[src/rtl/decim_frame_scheduler.sv]
// decim_frame_scheduler
// Decimates an incoming sample stream by a runtime factor (1..16) and writes
// every kept sample into a two-bank frame RAM. Completed frames are offered to
// the pitch detector with a valid/ack handshake. When both banks are held by
// the consumer side the scheduler stalls, dropping and counting kept samples.
//
// Ports:
//   clk, reset              rising-edge clock, asynchronous active-high reset
//   start, stop             capture control pulses (stop wins over start)
//   decim_sel               decimation factor minus one, latched per frame
//   audio_valid, audio_in   input sample stream
//   wr_en/wr_bank/wr_addr/wr_data   frame RAM write port (registered)
//   frame_valid, frame_bank, frame_ack   frame handoff to the consumer
//   busy                    capture state machine is not idle
//   overrun, drop_count     sticky drop flag and saturating drop counter
module decim_frame_scheduler #(
  parameter int unsigned DATA_W    = 16,
  parameter int unsigned FRAME_LEN = 256,
  parameter int unsigned AW        = $clog2(FRAME_LEN)
) (
  input  logic              clk,
  input  logic              reset,
  input  logic              start,
  input  logic              stop,
  input  logic [3:0]        decim_sel,
  input  logic              audio_valid,
  input  logic [DATA_W-1:0] audio_in,
  output logic              wr_en,
  output logic              wr_bank,
  output logic [AW-1:0]     wr_addr,
  output logic [DATA_W-1:0] wr_data,
  output logic              frame_valid,
  output logic              frame_bank,
  input  logic              frame_ack,
  output logic              busy,
  output logic              overrun,
  output logic [15:0]       drop_count
);

  localparam logic [AW-1:0] LastAddr = AW'(FRAME_LEN - 1);

  typedef enum logic [1:0] {StIdle, StCapture, StStall} state_e;

  state_e              state_q, state_d;
  logic [3:0]          phase_q, phase_d;
  logic [3:0]          factor_q, factor_d;
  logic                wr_en_q, wr_en_d;
  logic                wr_bank_q, wr_bank_d;
  logic [AW-1:0]       wr_addr_q, wr_addr_d;
  logic [DATA_W-1:0]   wr_data_q, wr_data_d;
  logic                frame_valid_q, frame_valid_d;
  logic                frame_bank_q, frame_bank_d;
  logic                overrun_q, overrun_d;
  logic [15:0]         drop_count_q, drop_count_d;

  logic keep, ack_eff, frame_done, other_free, drop;

  // Phase >= factor (rather than ==) keeps decimation well defined when a
  // smaller factor is re-latched while the phase is already past it.
  assign keep       = audio_valid && (state_q != StIdle) && (phase_q >= factor_q);
  assign ack_eff    = frame_ack && frame_valid_q;
  // The frame completes in the cycle its last address is on the write port.
  assign frame_done = (state_q == StCapture) && wr_en_q && (wr_addr_q == LastAddr) && !stop;
  assign other_free = !frame_valid_q || frame_ack;

  // State register
  always_ff @(posedge clk or posedge reset) begin
    if (reset) begin
      state_q <= StIdle;
    end else begin
      state_q <= state_d;
    end
  end

  // Next-state logic
  always_comb begin
    state_d = state_q;
    unique case (state_q)
      StIdle:    if (start) state_d = StCapture;
      StCapture: if (frame_done && !other_free) state_d = StStall;
      StStall:   if (ack_eff) state_d = StCapture;
      default:   state_d = StIdle;
    endcase
    if (stop) state_d = StIdle;
  end

  // Output logic
  always_comb begin
    busy = (state_q != StIdle);
  end

  // Datapath next-state
  always_comb begin
    phase_d       = phase_q;
    factor_d      = factor_q;
    wr_en_d       = 1'b0;
    wr_bank_d     = wr_bank_q;
    wr_addr_d     = wr_addr_q;
    wr_data_d     = wr_data_q;
    frame_valid_d = frame_valid_q;
    frame_bank_d  = frame_bank_q;
    overrun_d     = overrun_q;
    drop_count_d  = drop_count_q;
    drop          = 1'b0;

    // Address advances the cycle after each write.
    if (wr_en_q) wr_addr_d = wr_addr_q + AW'(1);
    if (audio_valid && (state_q != StIdle)) phase_d = keep ? 4'd0 : phase_q + 4'd1;
    if (ack_eff) frame_valid_d = 1'b0;

    unique case (state_q)
      StIdle: begin
        if (start && !stop) begin
          phase_d      = 4'd0;
          factor_d     = decim_sel;
          wr_bank_d    = 1'b0;
          wr_addr_d    = '0;
          overrun_d    = 1'b0;
          drop_count_d = 16'd0;
        end
      end
      StCapture: begin
        if (frame_done) begin
          wr_addr_d = '0;
          factor_d  = decim_sel;
          if (other_free) begin
            frame_valid_d = 1'b1;
            frame_bank_d  = wr_bank_q;
            wr_bank_d     = ~wr_bank_q;
          end
          // Otherwise the full bank stays parked in wr_bank as the queued frame.
        end
        if (keep && !stop) begin
          if (frame_done && !other_free) begin
            drop = 1'b1;
          end else begin
            wr_en_d   = 1'b1;
            wr_data_d = audio_in;
          end
        end
      end
      StStall: begin
        if (keep && !stop) drop = 1'b1;
        if (ack_eff && !stop) begin
          // Queued bank becomes the offer; the acked bank is refilled.
          frame_valid_d = 1'b1;
          frame_bank_d  = wr_bank_q;
          wr_bank_d     = frame_bank_q;
          wr_addr_d     = '0;
        end
      end
      default: ;
    endcase

    if (stop) phase_d = 4'd0;

    if (drop) begin
      overrun_d = 1'b1;
      if (drop_count_q != 16'hFFFF) drop_count_d = drop_count_q + 16'd1;
    end
  end

  always_ff @(posedge clk or posedge reset) begin
    if (reset) begin
      phase_q       <= 4'd0;
      factor_q      <= 4'd0;
      wr_en_q       <= 1'b0;
      wr_bank_q     <= 1'b0;
      wr_addr_q     <= '0;
      wr_data_q     <= '0;
      frame_valid_q <= 1'b0;
      frame_bank_q  <= 1'b0;
      overrun_q     <= 1'b0;
      drop_count_q  <= 16'd0;
    end else begin
      phase_q       <= phase_d;
      factor_q      <= factor_d;
      wr_en_q       <= wr_en_d;
      wr_bank_q     <= wr_bank_d;
      wr_addr_q     <= wr_addr_d;
      wr_data_q     <= wr_data_d;
      frame_valid_q <= frame_valid_d;
      frame_bank_q  <= frame_bank_d;
      overrun_q     <= overrun_d;
      drop_count_q  <= drop_count_d;
    end
  end

  assign wr_en       = wr_en_q;
  assign wr_bank     = wr_bank_q;
  assign wr_addr     = wr_addr_q;
  assign wr_data     = wr_data_q;
  assign frame_valid = frame_valid_q;
  assign frame_bank  = frame_bank_q;
  assign overrun     = overrun_q;
  assign drop_count  = drop_count_q;

endmodule

[config.mk]
export PLATFORM = asap7
export DESIGN_NAME = decim_frame_scheduler
export DESIGN_NICKNAME = d
export VERILOG_FILES = /design/src/rtl/decim_frame_scheduler.sv
export SDC_FILE = /design/constraint.sdc
export NUM_CORES = 1
export LEC_CHECK = 0
export ABC_AREA = 1
export ABC_CLOCK_PERIOD_IN_PS = 615
export BUFFER_PORTS_ARGS = -buffer_cell BUFx2_ASAP7_75t_R
export CAP_MARGIN = 10
export CORE_MARGIN = 1.5
export CORE_UTILIZATION = 55
export CORNER = TC
export CTS_CLUSTER_SIZE = 40
export DETAILED_ROUTE_END_ITERATION = 8
export GPL_ROUTABILITY_DRIVEN = 0
export GPL_TIMING_DRIVEN = 0
export HOLD_SLACK_MARGIN = 8.0
export PLACE_DENSITY_LB_ADDON = 0.2
export SLEW_MARGIN = 20
export SYNTH_ARGS = -nofsm -noshare
export SYNTH_HDL_FRONTEND = slang
export SYNTH_SLANG_ARGS = --single-unit
export TNS_END_PERCENT = 5
[constraint.sdc]
# times in ps, capacitances in fF
create_clock -name clk -period 615 [get_ports clk]
set_input_delay 92.25 -clock clk [delete_from_list [all_inputs] [get_ports clk]]
set_output_delay 92.25 -clock clk [all_outputs]
set_load 1 [all_outputs]
# After elaboration in Yosys (flattened, before gate mapping)
# Index checks and enable logic that the tools add are counted.
# op_classes
add_sub_neg	3
order_cmp	1
eq_ne	11
n_mux	45
n_bitwise	2
n_reduce_logical	27
# op_table
operator	n
16-bit 2-to-1 mux	4
8-bit 2-to-1 mux	4
4-bit 2-to-1 mux	7
8-bit case mux with 3 select lines	1
1-bit 2-to-1 mux	19
16-bit by 1-bit adder with 16-bit output, second input constant	1
16-bit inequality test, second input constant	1
1-bit logical AND	10
2-bit nonzero test	5
3-bit AND reduction	3
8-bit by 1-bit adder with 8-bit output, second input constant	1
8-bit == test, second input constant	1
2-bit 2-to-1 mux	4
2-bit inequality test, second input constant	4
4-bit case mux with 2 select lines	1
3-bit inequality test, second input constant	2
1-bit case mux with 2 select lines	3
2-bit case mux with 3 select lines	1
5-bit AND reduction	1
4-bit by 1-bit adder with 4-bit output, second input constant	1
4-bit >= comparator	1
4-bit AND reduction	1
1-bit logical NOT	3
3-bit by 2-bit inequality test with 1-bit output, second input constant	1
other kinds (8)	9
# totals
regBits	55
wordCells	100

# Logic depth before layout (Yosys ltp)
# Gate-level depths: netlist (run 1).
# depth
depth_word	10
depth_mapped	10
ltp_nobuf	9

# Worst setup path after synthesis (run 1)
# Ideal clock, no wire load.
# synth_path
kind	reg2reg
startpoint	register state_q[1]
endpoint	register drop_count_q[12], in the netlist drop_count[12]
setup_time_ps	23.9
t_arrival_ps	276.1
required_ps	591.1
path_slack_ps	315.0
stages_incl_launch_ff	11
cell_sequence	DFFASRHQNx1 -> INVx3 -> NOR2x2 -> NAND2x2 -> NOR2x1 -> NAND2x1 -> OAI21x1 -> NAND2x2 -> BUFx6f -> NAND2x1 -> OAI21x1
# synth_via
elab_chain_len	9
elab_cells_between_ends	18
# synth_rtl
element	line	source
start, declared	44	state_e state_q, state_d;
start signal, assigned	69	state_q <= StIdle;
start signal, assigned	71	state_q <= state_d;
2-bit by 1-bit == test with 1-bit output	63, 111	
1-bit logical AND (3 in a row)	63	assign frame_done = (state_q == StCapture) && wr_en_q && (wr_addr_q == LastAddr) && !stop;
1-bit logical AND	134	if (frame_done && !other_free) begin
1-bit 2-to-1 mux	134	
1-bit 2-to-1 mux	133	if (keep && !stop) begin
1-bit case mux with 2 select lines	111	unique case (state_q)
16-bit 2-to-1 mux *	157	if (drop) begin
net drop_count_d[12]	54	logic [15:0] drop_count_q, drop_count_d;
end signal, assigned	185	drop_count_q <= drop_count_d;
end, declared	54	
# The timed path passes the listed nets; every way through them passes the cells marked *.
# A chain may end at the register's enable or synchronous reset.

# Final worst setup path (run 1)
# layout_path
startpoint	register state_q[1]
endpoint	register drop_count_q[9], in the netlist drop_count[9]
# Same word-level chain as after synthesis.

==> results of run 1 <==
[sequential cells by signal (all words and copies together), names as in the netlist, 2 cells and up]
name and flops:
drop_count 16, wr_data 16, wr_addr 8, factor_q 4, phase_q 4, state_q 2
[cell type report]
class / count / area, um^2 / share of cell area, %
Buffer: 13 / 1.516 / 2.350
Multi-Input combinational cell: 268 / 27.24 / 42.21
Tie cell: 55 / 2.406 / 3.729
Tap cell: 72 / 2.100 / 3.254
Sequential cell: 55 / 20.85 / 32.32
Inverter: 89 / 3.980 / 6.169
Clock buffer: 8 / 0.7873 / 1.220
Timing Repair Buffer: 73 / 5.642 / 8.746
[logic make-up after synthesis]
logic type | after synthesis | synth area share [%]
xor gates and xnor gates | 11 | 3.345
DFF | 55 | 38.89
and+or+nand+nor | 164 | 28.18
other | 1 | 0.08159
AOI/OAI and AO/OA | 93 | 19.28
buffers and inverters | 102 | 10.23
[power breakdown]
part	internal [mW]	total (mW)	switching [mW]
Combinational	0.0419	0.103	0.0612
Clock	0.0208	0.0536	0.0328
Sequential	0.0887	0.0978	0.00912
[metal layers]
| metal | part of all wire [%] | wire length, um | GRT usage, % |
|---|---|---|---|
| M2 | 35 | 346 | 15.44 |
| M3 | 51 | 509 | 16.26 |
| M4 | 11 | 104 | 3.152 |
| M5 | 3.0 | 30 | 1.732 |
| M6 | 0 | 0 | 0 |
| M7 | 0 | 0 | 0 |
[metrics by stage]
step,hold slack [ps],cells,power (mW)
2_1_floorplan,54.79,480,0.1799
3_3_place_gp,56.43,623,0.2023
3_5_place_dp,57.12,625,0.2045
4_1_cts,39.46,633,0.2568
5_1_grt,36.26,633,0.2666
6_report,38.99,633,0.2546
[placed cells by master (no fill, tap or decap), types with 2 or more instances in the layout]
cell         count
AND2x2          13
AND3x1          10
AO21x1          13
AOI21x1         15
BUFx12f          2
BUFx2           81
BUFx3            3
BUFx6f           4
BUFx8            2
DFFASRHQNx1     55
INVx1           84
INVx2            4
NAND2x1         57
NAND2x2          3
NAND3x1          3
NOR2x1          65
NOR2x2           2
NOR3x1           2
OA21x2          10
OAI21x1         54
OR3x1            6
TIEHIx1         55
XNOR2x1          2
XOR2x2           9
[path summary, 6_finish.rpt]
check | from | to | slack [ps] | depth (start not counted)
setup reg to reg | state_q[1] | drop_count[9] | 278 | 10
max in group asynchronous | reset | wr_bank | 488 | 3
hold reg to reg | frame_bank | frame_bank | 54 | 1
min in group asynchronous | reset | wr_data[0] | 46 | 2
setup / recovery | state_q[1] | drop_count[9] | 278 | 10
hold / removal | audio_in[11] | wr_data[11] | 39 | 3
[worst max-delay path, cell delays in order (launching register included)]
cell and delay, ps:
DFFASRHQNx1 91, INVx3 21, NOR2x2 20, NAND2x2 19, NOR2x1 16, NAND2x1 29
OAI21x1 26, NAND2x2 36, BUFx6f 34, NAND2x1 13, OAI21x1 9
==> out/metrics.csv, run 1 <==
stage,metric,value,unit
outcome,status,completed,
routing,DRT antenna net count,0,
timing,Least-Margin Pin Slew,105.7,ps
global_routing,first-pass GRT wire length,1658,um
synth,sequential area share after synthesis,38.89,%
synth,top post-synthesis cells by area,"DFFASRHQNx1 39%, OAI21x1 12%, NOR2x1 11%, NAND2x1 9.3%, INVx1 6.9%",
floorplan,die area,165.7,um^2
synth,Synth Register Bits,55,
timing,Max Freq,2.969,GHz
placement,Port Buf Inserts,71,
setup_path,crit-path max FO,10,
clock_network,clock slew at reported path FFs,49,ps
worst_hold_path,Hold Path Class,primary input to flip-flop,
floorplan,Core Area,95.53,um^2
clock_network,Sink Count,55,
synth,Post-Synthesis Cell Area,53.61,um^2
pwr,Max IR drop VDD,1.543,mV
pwr,Pleak,49.82,nW
clock_network,CTS tree,done,
timing,RSZ-0062 raised after global routing,false,
clock_network,CTS max path bufs,2,
timing,Tmin final,336.8,ps
final_layout,final net count,586,
setup_path,Setup CP Type,flip-flop to flip-flop,
final_layout,Area Overhead vs Synth,20.34,%
clock_network,hold buffer count at cts,0,
synth,ys flop type,DFFASRHQNx1,
final_layout,fraction of layout cells with a size suffix above 1,24.42,%
timing,Final period util,54.77,%
setup_path,Worst Path Arrival,378,ps
routing,DRC viols,0,
timing,Setup Viol. Count Final,0,
synth,Post-Syn Instances,426,
synth,Yosys top cell area share,38.89,%
setup_path,Worst Path Required,656,ps
timing,Slew HR,66.96,%
final_layout,Layout Utilization,67.54,%
global_routing,vias in the first global route,3730,
timing,Worst Skew,8.702,ps
placement,Setup WS pre-CTS,267.8,ps
run,maxcap violations,0,
routing,initial DRC count,47,
clock_network,H-tree depth,2,
synth,asr flop ratio synth,100.0,%
setup_path,Startpoint Class,flip-flop,
routing,vias per cell,5.976,
floorplan,Die Wd,12.87,um
floorplan,row count,36,
routing,Pre-Repair DR Iteration Count,4,
clock_network,# resized after CTS,0,
setup_path,Crit. End Element,flip-flop,
timing,Post-Route Setup TNS,0,ps
global_routing,GRT overflow,0,
floorplan,die height,12.87,um
synth,Yosys cell types,29,
floorplan,Initial Util,56.12,%
timing,fin. max-slew vios,0,
synth,synth warn,1,
global_routing,GRT Total Usage,7.535,%
final_layout,fillers,583,
timing,final hold vios,0,
synth,average size of a mapped cell,0.1258,um^2
routing,Total Routed Length,990,um
routing,per-cell routed wire length,1.564,um
clock_network,clock root buffer,BUFx2,
clock_network,Post-CTS Setup Bufs,0,
placement,DP HPWL,804.7,um
routing,vias post-DR,3783,
pwr,power per cell area,3946,nW/um^2
timing,fin worst setup slack,278.2,ps
global_routing,pin count of the biggest net entering global routing,22,
floorplan,I/O pin count,72,
placement,Placement Cell Area,63.73,um^2
clock_network,CTS Buf Count,5,
synth,most common cell in the netlist,INVx1,
synth,post-synth top area cell,DFFASRHQNx1,
synth,Commonest cells post-synth,"85 x INVx1, 65 x NOR2x1, 57 x NAND2x1",
clock_network,worst skew pair latency,61,ps
final_layout,final instance area,64.52,um^2
final_layout,ant diodes,0,
Power figures use the tool's default switching activity.
==> run 2: changes to the inputs <==
--- a/config.mk
+++ b/config.mk
@@ -6,7 +6,7 @@
 export NUM_CORES = 1
 export LEC_CHECK = 0
 export ABC_AREA = 1
-export ABC_CLOCK_PERIOD_IN_PS = 615
+export ABC_CLOCK_PERIOD_IN_PS = 350
 export BUFFER_PORTS_ARGS = -buffer_cell BUFx2_ASAP7_75t_R
 export CAP_MARGIN = 10
 export CORE_MARGIN = 1.5
==> constraint.sdc (replaced) <==
# times in ps, capacitances in fF
create_clock -name clk -period 350 [get_ports clk]
set_input_delay 52.5 -clock clk [delete_from_list [all_inputs] [get_ports clk]]
set_output_delay 52.5 -clock clk [all_outputs]
set_load 1 [all_outputs]
==> run 2 against run 1 <==
- clock power increased by 76%
- design area up 2.5%
- die area unchanged
- clock skew fell by 0.93 ps
- first-iteration DRC count is 17% higher
- total power rose by 78%
- critical path type unchanged
- register-to-register slack worse by 260 ps
- utilization increased by 1.7 points
- routed wire length grew 3.2%
==> out/metrics.csv, run 2 (synthesis gave the netlist of run 1 again) <==
stage,metric,value,unit,change
outcome,status,completed,,
setup_path,"Slowest-stage cell, CP",DFFASRHQNx1,,
routing,Total Routed Length,1022,um,+3.2%
timing,Final period util,95.47,%,+41 points
final_layout,ant diodes,0,,unchanged
global_routing,first-pass GRT wire length,1708,um,+3.0%
worst_hold_path,hold endpoint,wr_data[14],,
pwr,Switch Pwr,182.9,uW,+77%
floorplan,die height,12.87,um,unchanged
routing,DRT antenna net count,0,,unchanged
setup_path,crit-path max FO,10,,unchanged
timing,Slew HR,66.88,%,-0.078 points
pwr,Cell Int Power,269.0,uW,+78%
pwr,Gate power share,41.1,%,+0.6 points
setup_path,reg2reg end,drop_count[9],,
pwr,switch share,40.47,%,about the same
clock_network,clock root buffer,BUFx2,,
setup_path,Worst Reg2Reg Path Length in Cells,10,,unchanged
timing,Max Freq,2.993,GHz,+0.80%
clock_network,worst skew pair latency,60,ps,about the same
worst_hold_path,Hold Path Class,primary input to flip-flop,,
final_layout,"most common cell after layout, fill and taps aside",BUFx2,,
clock_network,clock slew at reported path FFs,50,ps,about the same
setup_path,Worst Path Required,391,ps,-265 ps
pwr,Max IR drop VDD,2.781,mV,+80%
pwr,Sequential Power Share,38.0,%,-0.4 points
timing,Least-Margin Pin Slew,106.0,ps,+0.2509 ps
worst_hold_path,HP Start,audio_in[14],,
setup_path,Worst R2R Setup Slack,16,ps,-262 ps
timing,final hold vios,0,,unchanged
setup_path,Top delay family on crit path,simple AND/OR/NAND/NOR gates,,
global_routing,vias in the first global route,3858,,+3.4%
setup_path,CP peak stage delay,89,ps,-2 ps
routing,DRC viols,0,,unchanged
global_routing,M4 Resource Use GR,2.791,%,-0.36 points
routing,vias post-DR,3894,,+2.9%
run,maxcap violations,0,,unchanged
final_layout,fraction of layout cells with a size suffix above 1,27.27,%,+2.9 points
floorplan,row count,36,,unchanged
setup_path,reg2reg start,state_q[1],,
final_layout,final net count,608,,+3.8%
timing,RSZ-0062 raised after global routing,false,,
pwr,Pleak,51.46,nW,+3.3%
setup_path,CP Buf/Inv Count,2,,unchanged
clock_network,# resized after CTS,0,,unchanged
timing,fin. max-slew vios,0,,unchanged
timing,Post-Route Setup TNS,0,ps,unchanged
worst_hold_path,worst hold stages,4,,+1
final_layout,most frequent cells in the layout,"102 x BUFx2, 84 x INVx1, 65 x NOR2x1, 57 x NAND2x1",,
timing,Worst Skew,7.773,ps,-0.9285 ps
setup_path,Worst Path Arrival,376,ps,-3 ps
clock_network,CTS Buf Count,5,,unchanged
routing,per-cell routed wire length,1.560,um,-0.24%
global_routing,pin count of the biggest net entering global routing,22,,unchanged
clock_network,H-tree depth,2,,unchanged
pwr,Clock power frac,20.8,%,-0.3 points
routing,initial DRC count,55,,+17%
timing,Tmin final,334.2,ps,-2.673 ps
floorplan,Initial Util,56.12,%,unchanged
floorplan,Die Wd,12.87,um,unchanged
global_routing,global routing's busiest layer,M3,,
global_routing,GRT overflow,0,,unchanged
pwr,power per cell area,6834,nW/um^2,+73%
final_layout,Area Overhead vs Synth,23.36,%,
floorplan,Core Area,95.53,um^2,unchanged
floorplan,die area,165.7,um^2,unchanged
placement,DP HPWL,804.7,um,unchanged
global_routing,M2 usage,15.86,%,+0.42 points
routing,Pre-Repair DR Iteration Count,4,,unchanged
placement,Port Buf Inserts,71,,unchanged
global_routing,GRT Total Usage,7.738,%,+0.20 points
setup_path,Startpoint Class,flip-flop,,
timing,worst-case hold slack,16.40,ps,-22.59 ps
timing,Setup Viol. Count Final,0,,unchanged
floorplan,I/O pin count,72,,unchanged
clock_network,CTS tree,done,,
setup_path,CP Cell Sequence,INVx3 -> NOR2x2 -> NAND2x2 -> NOR2x1 -> NAND2x1 -> OAI21x1 -> NAND2x2 -> BUFx6f -> NAND2x1 -> OAI21x1,,
setup_path,Crit. End Element,flip-flop,,
clock_network,Sink Count,55,,unchanged
global_routing,GRT M3 Usage,17.03,%,+0.77 points
clock_network,CTS max path bufs,2,,unchanged
routing,vias per cell,5.945,,-0.52%
setup_path,Setup CP Type,flip-flop to flip-flop,,
[run 2: per-stage QoR]
step / utilization (%) / cell area [um^2] / std cells / power, mW / setup WS (ps)
after floorplan: - / 55.97 / 480 / 0.3160 / 50.00
after global placement: 66.21 / 63.25 / 623 / 0.3554 / 27.00
after detailed placement: 66.71 / 63.73 / 625 / 0.3594 / 21.06
after CTS: 69.14 / 66.05 / 654 / 0.4550 / 13.53
after global routing: 69.23 / 66.13 / 655 / 0.4729 / 2.521
final: 69.23 / 66.13 / 655 / 0.4520 / 15.84
[run 2: cell type report]
type,instances,area [um^2]
Buffer,13,1.516
Clock buffer,8,0.7873
Fill cell,560,29.39
Inverter,89,3.980
Multi-Input combinational cell,268,27.24
Sequential cell,55,20.85
Tap cell,72,2.100
Tie cell,55,2.406
Timing Repair Buffer,95,7.261
[run 2: tightest hold or removal path, stage by stage]
cell and delay [ps]:
BUFx2 15, BUFx2 17, INVx1 8, OAI21x1 8
[run 2: how the worst max path moves through the flow]
| stage | start | to | slack (ps) | cells after the start |
|---|---|---|---|---|
| 6_report | state_q[1] | drop_count[9] | 16 | 10 |
| 5_1_grt | state_q[1] | drop_count[9] | 3 | 10 |
| 4_1_cts | state_q[1] | drop_count[9] | 14 | 10 |
| 3_5_place_dp | state_q[1] | drop_count[9] | 21 | 10 |
| 3_3_place_gp | state_q[1] | drop_count[9] | 27 | 10 |
| 2_1_floorplan | state_q[1] | drop_count[12] | 50 | 10 |
[run 2: metal layers]
metal / share of wire [%] / up-vias / routed length (um)
M7: 0 / - / 0
M6: 0 / 0 / 0
M5: 2.9 / 0 / 30
M4: 10 / 42 / 103
M3: 52 / 196 / 531
M2: 35 / 2108 / 356
M1: - / 1548 / -
[run 2: power by group through the flow]
| stage | clock network (mW) | logic, mW | registers (mW) |
|---|---|---|---|
| final | 0.0941 | 0.186 | 0.172 |
| after global routing | 0.101 | 0.198 | 0.174 |
| after CTS | 0.0961 | 0.187 | 0.172 |
| after detailed placement | 0 | 0.182 | 0.177 |
| after global placement | 0 | 0.178 | 0.177 |
| after floorplan | 0 | 0.141 | 0.175 |
[run 2: repair_timing]
item / in CTS / in global routing
hold endpoints to repair: 33 / 0
setup endpoints to repair: 0 / 2
setup buffers: 0 / 1
hold buffers: 21 / 0
==> run 3: changes to the inputs <==
--- a/config.mk
+++ b/config.mk
@@ -5,7 +5,6 @@
 export SDC_FILE = /design/constraint.sdc
 export NUM_CORES = 1
 export LEC_CHECK = 0
-export ABC_AREA = 1
 export ABC_CLOCK_PERIOD_IN_PS = 350
 export BUFFER_PORTS_ARGS = -buffer_cell BUFx2_ASAP7_75t_R
 export CAP_MARGIN = 10
==> run 3 against run 2 <==
- synthesized cell count is 25% lower
- clock skew shrank 0.50 ps
- clock power down 2.8%
- largest power group is now sequential cells
- critical path depth fell by 3
==> out/metrics.csv, run 3 <==
stage,metric,value,unit,change
routing,vias post-DR,3377,,-13%
global_routing,GRT overflow,0,,unchanged
synth,ys flop type,DFFASRHQNx1,,
routing,initial DRC count,111,,+100%
placement,Port Buf Inserts,71,,unchanged
floorplan,I/O pin count,72,,unchanged
pwr,power per cell area,6444,nW/um^2,-5.7%
synth,Post-Synthesis Cell Area,44.19,um^2,-18%
synth,Yosys top cell area share,47.18,%,+8.3 points
setup_path,Startpoint Class,flip-flop,,
pwr,Max IR drop VDD,2.078,mV,-25%
setup_path,Worst Path Required,392,ps,about the same
routing,DRC viols,0,,unchanged
synth,Post-Syn Instances,321,,-25%
synth,top post-synthesis cells by area,"DFFASRHQNx1 47%, INVx1 5.8%, OA21x2 5.3%, AND3x1 4.8%, OR2x2 4.6%",,
floorplan,Die Wd,11.96,um,-7.1%
floorplan,row count,32,,-11%
setup_path,Top delay family on crit path,simple AND/OR/NAND/NOR gates,,
routing,M4 WL post-DR,75,um,-27%
global_routing,first-pass GRT wire length,1436,um,-16%
clock_network,CTS tree,done,,
run,maxcap violations,0,,unchanged
pwr,Clock power frac,25.4,%,+4.6 points
setup_path,crit-path max FO,10,,unchanged
timing,Slew HR,81.50,%,+15 points
timing,Worst Skew,7.272,ps,-0.5009 ps
placement,DP HPWL,694.8,um,-14%
setup_path,Setup CP Type,flip-flop to flip-flop,,
setup_path,Worst Path Arrival,390,ps,+15 ps
synth,asr flop ratio synth,100.0,%,unchanged
setup_path,reg2reg start,wr_addr[3],,
floorplan,Initial Util,57.41,%,+1.3 points
timing,Final period util,99.38,%,+3.9 points
timing,Max Freq,2.875,GHz,-3.9%
setup_path,Worst R2R Setup Slack,2,ps,-14 ps
timing,RSZ-0062 raised after global routing,true,,
setup_path,number of stages on the worst setup path,7,,-3
synth,most common cell in the netlist,INVx1,,
setup_path,CP Cell Sequence,OR5x1 -> OR4x1 -> OAI22x1 -> AND5x2 -> BUFx4f -> OA21x2 -> AO21x1,,
pwr,Sequential Power Share,44.6,%,+6.6 points
floorplan,die height,11.96,um,-7.1%
routing,DRT antenna net count,0,,unchanged
final_layout,fraction of layout cells with a size suffix above 1,36.70,%,+9.4 points
final_layout,most frequent cells in the layout,"87 x BUFx2, 57 x INVx1, 55 x DFFASRHQNx1, 55 x TIEHIx1, 24 x AND3x1",,
synth,synth warn,1,,unchanged
clock_network,clock slew at reported path FFs,48,ps,-2 ps
floorplan,Core Area,76.98,um^2,-19%
clock_network,Sink Count,55,,unchanged
synth,average size of a mapped cell,0.1377,um^2,+9.4%
clock_network,CTS max path bufs,2,,unchanged
routing,vias per cell,6.372,,+7.2%
routing,M2 wire length,322,um,-9.6%
clock_network,H-tree depth,2,,unchanged
final_layout,Layout Utilization,72.67,%,+3.4 points
final_layout,"most common cell after layout, fill and taps aside",BUFx2,,
setup_path,"Slowest-stage cell, CP",DFFASRHQNx1,,
pwr,Switch Pwr,116.7,uW,-36%
final_layout,final net count,492,,-19%
floorplan,die area,143.1,um^2,-14%
setup_path,reg2reg end,drop_count[10],,
pwr,Pleak,44.84,nW,-13%
synth,post-synth top area cell,DFFASRHQNx1,,
timing,fin. max-slew vios,0,,unchanged
final_layout,Area Overhead vs Synth,26.59,%,
pwr,Gate power share,30.0,%,-11 points
synth,Commonest cells post-synth,"59 x INVx1, 55 x DFFASRHQNx1, 24 x AND3x1",,
setup_path,Crit. End Element,flip-flop,,
global_routing,vias in the first global route,3071,,-20%
clock_network,CTS Buf Count,5,,unchanged
synth,Synth Register Bits,55,,unchanged
global_routing,pin count of the biggest net entering global routing,27,,+23%
routing,Total Routed Length,901,um,-12%
pwr,switch share,32.37,%,-8.1 points
setup_path,CP Buf/Inv Count,1,,-1
synth,sequential area share after synthesis,47.18,%,+8.3 points
synth,Yosys cell types,33,,+14%
setup_path,CP peak stage delay,71,ps,-17 ps
clock_network,clock root buffer,BUFx2,,
routing,per-cell routed wire length,1.700,um,+9.0%
routing,M3 WL,455,um,-14%
setup_path,Worst Reg2Reg Path Length in Cells,7,,-3
pwr,total power,360.5,uW,-20%
pwr,Cell Int Power,243.8,uW,-9.4%
timing,Setup Viol. Count Final,0,,unchanged
clock_network,worst skew pair latency,59,ps,about the same
outcome,status,completed,,
timing,Tmin final,347.8,ps,+13.68 ps
timing,final hold vios,0,,unchanged
global_routing,GRT Total Usage,7.844,%,+0.11 points
final_layout,ant diodes,0,,unchanged
routing,Pre-Repair DR Iteration Count,4,,unchanged
worst_hold_path,Hold Path Class,primary input to asynchronous set/reset pin,,
timing,Least-Margin Pin Slew,59.19,ps,-46.80 ps
-- run 3: metal layers --
layer | part of all wire (%) | vias up | GRT usage (%)
M1 | - | 1300 | -
M2 | 36 | 1819 | 17.16
M3 | 50 | 202 | 16.08
M4 | 8.3 | 56 | 2.547
M5 | 5.2 | 0 | 2.564
M6 | 0 | 0 | 0
M7 | 0 | - | 0
-- run 3: layout make-up --
class | count | area, um^2
sequential | 55 | 20.85
clock buffer | 7 | 0.7436
multi-input combinational | 196 | 19.95
tap | 64 | 1.866
tie | 55 | 2.406
inverter | 59 | 2.610
fill | 424 | 21.04
buffer | 10 | 0.9040
timing repair buffer | 84 | 6.619
-- run 3: worst reg2reg max path: cells and delay by family (launching register included) --
family,cells,stage delay [ps]
AND/OR/NAND/NOR,3,161
flip-flops,1,71
buffers and inverters,1,35
AO/OA/AOI/OAI,3,64
-- run 3: repair_timing --
action | in CTS | in global routing
setup buffers | 6 | 0
gates resized for setup | 3 | 3
endpoints found under the setup margin | 34 | 19
hold endpoints to repair | 14 | 0
hold buffers | 5 | 0
pin swaps | 2 | 6
-- run 3: how the worst max path moves through the flow --
stage	startpoint	endpoint	slack, ps
after CTS	wr_addr[1]	wr_data[8]	0.4
after detailed placement	wr_addr[2]	drop_count[10]	-26
after global placement	wr_addr[2]	drop_count[10]	-22
after floorplan	wr_addr[2]	drop_count[13]	0.8
after global routing	wr_addr[1]	drop_count[10]	-4
final	wr_addr[3]	drop_count[10]	2
-- run 3: cells by family after synthesis --
group                  synth area share [%]
other                               0.09898
AND/OR/NAND/NOR                       24.55
AO/OA/AOI/OAI                         17.52
buffers and inverters                 7.753
flip-flops                            47.18
XOR/XNOR                              2.903
-- run 3: power by group through the flow --
stage / registers [mW] / clock network [mW] / logic (mW)
final: 0.161 / 0.0915 / 0.108
after global routing: 0.162 / 0.0969 / 0.114
after CTS: 0.161 / 0.0921 / 0.109
after detailed placement: 0.166 / 0 / 0.107
after global placement: 0.166 / 0 / 0.104
after floorplan: 0.165 / 0 / 0.0700
-- run 3: through the flow --
step           setup WS, ps  hold WS, ps  setup TNS, ps  cell area, um^2  std cells
3_5_place_dp         -26.18        61.41         -379.8            54.16        512
5_1_grt              -4.475        9.425         -4.475            55.94        530
4_1_cts              0.3850        11.18              0            55.86        530
3_3_place_gp         -22.36        60.31         -294.6            53.60        510
6_report              2.159        11.65              0            55.94        530
2_1_floorplan        0.8100        57.53              0            46.55        375
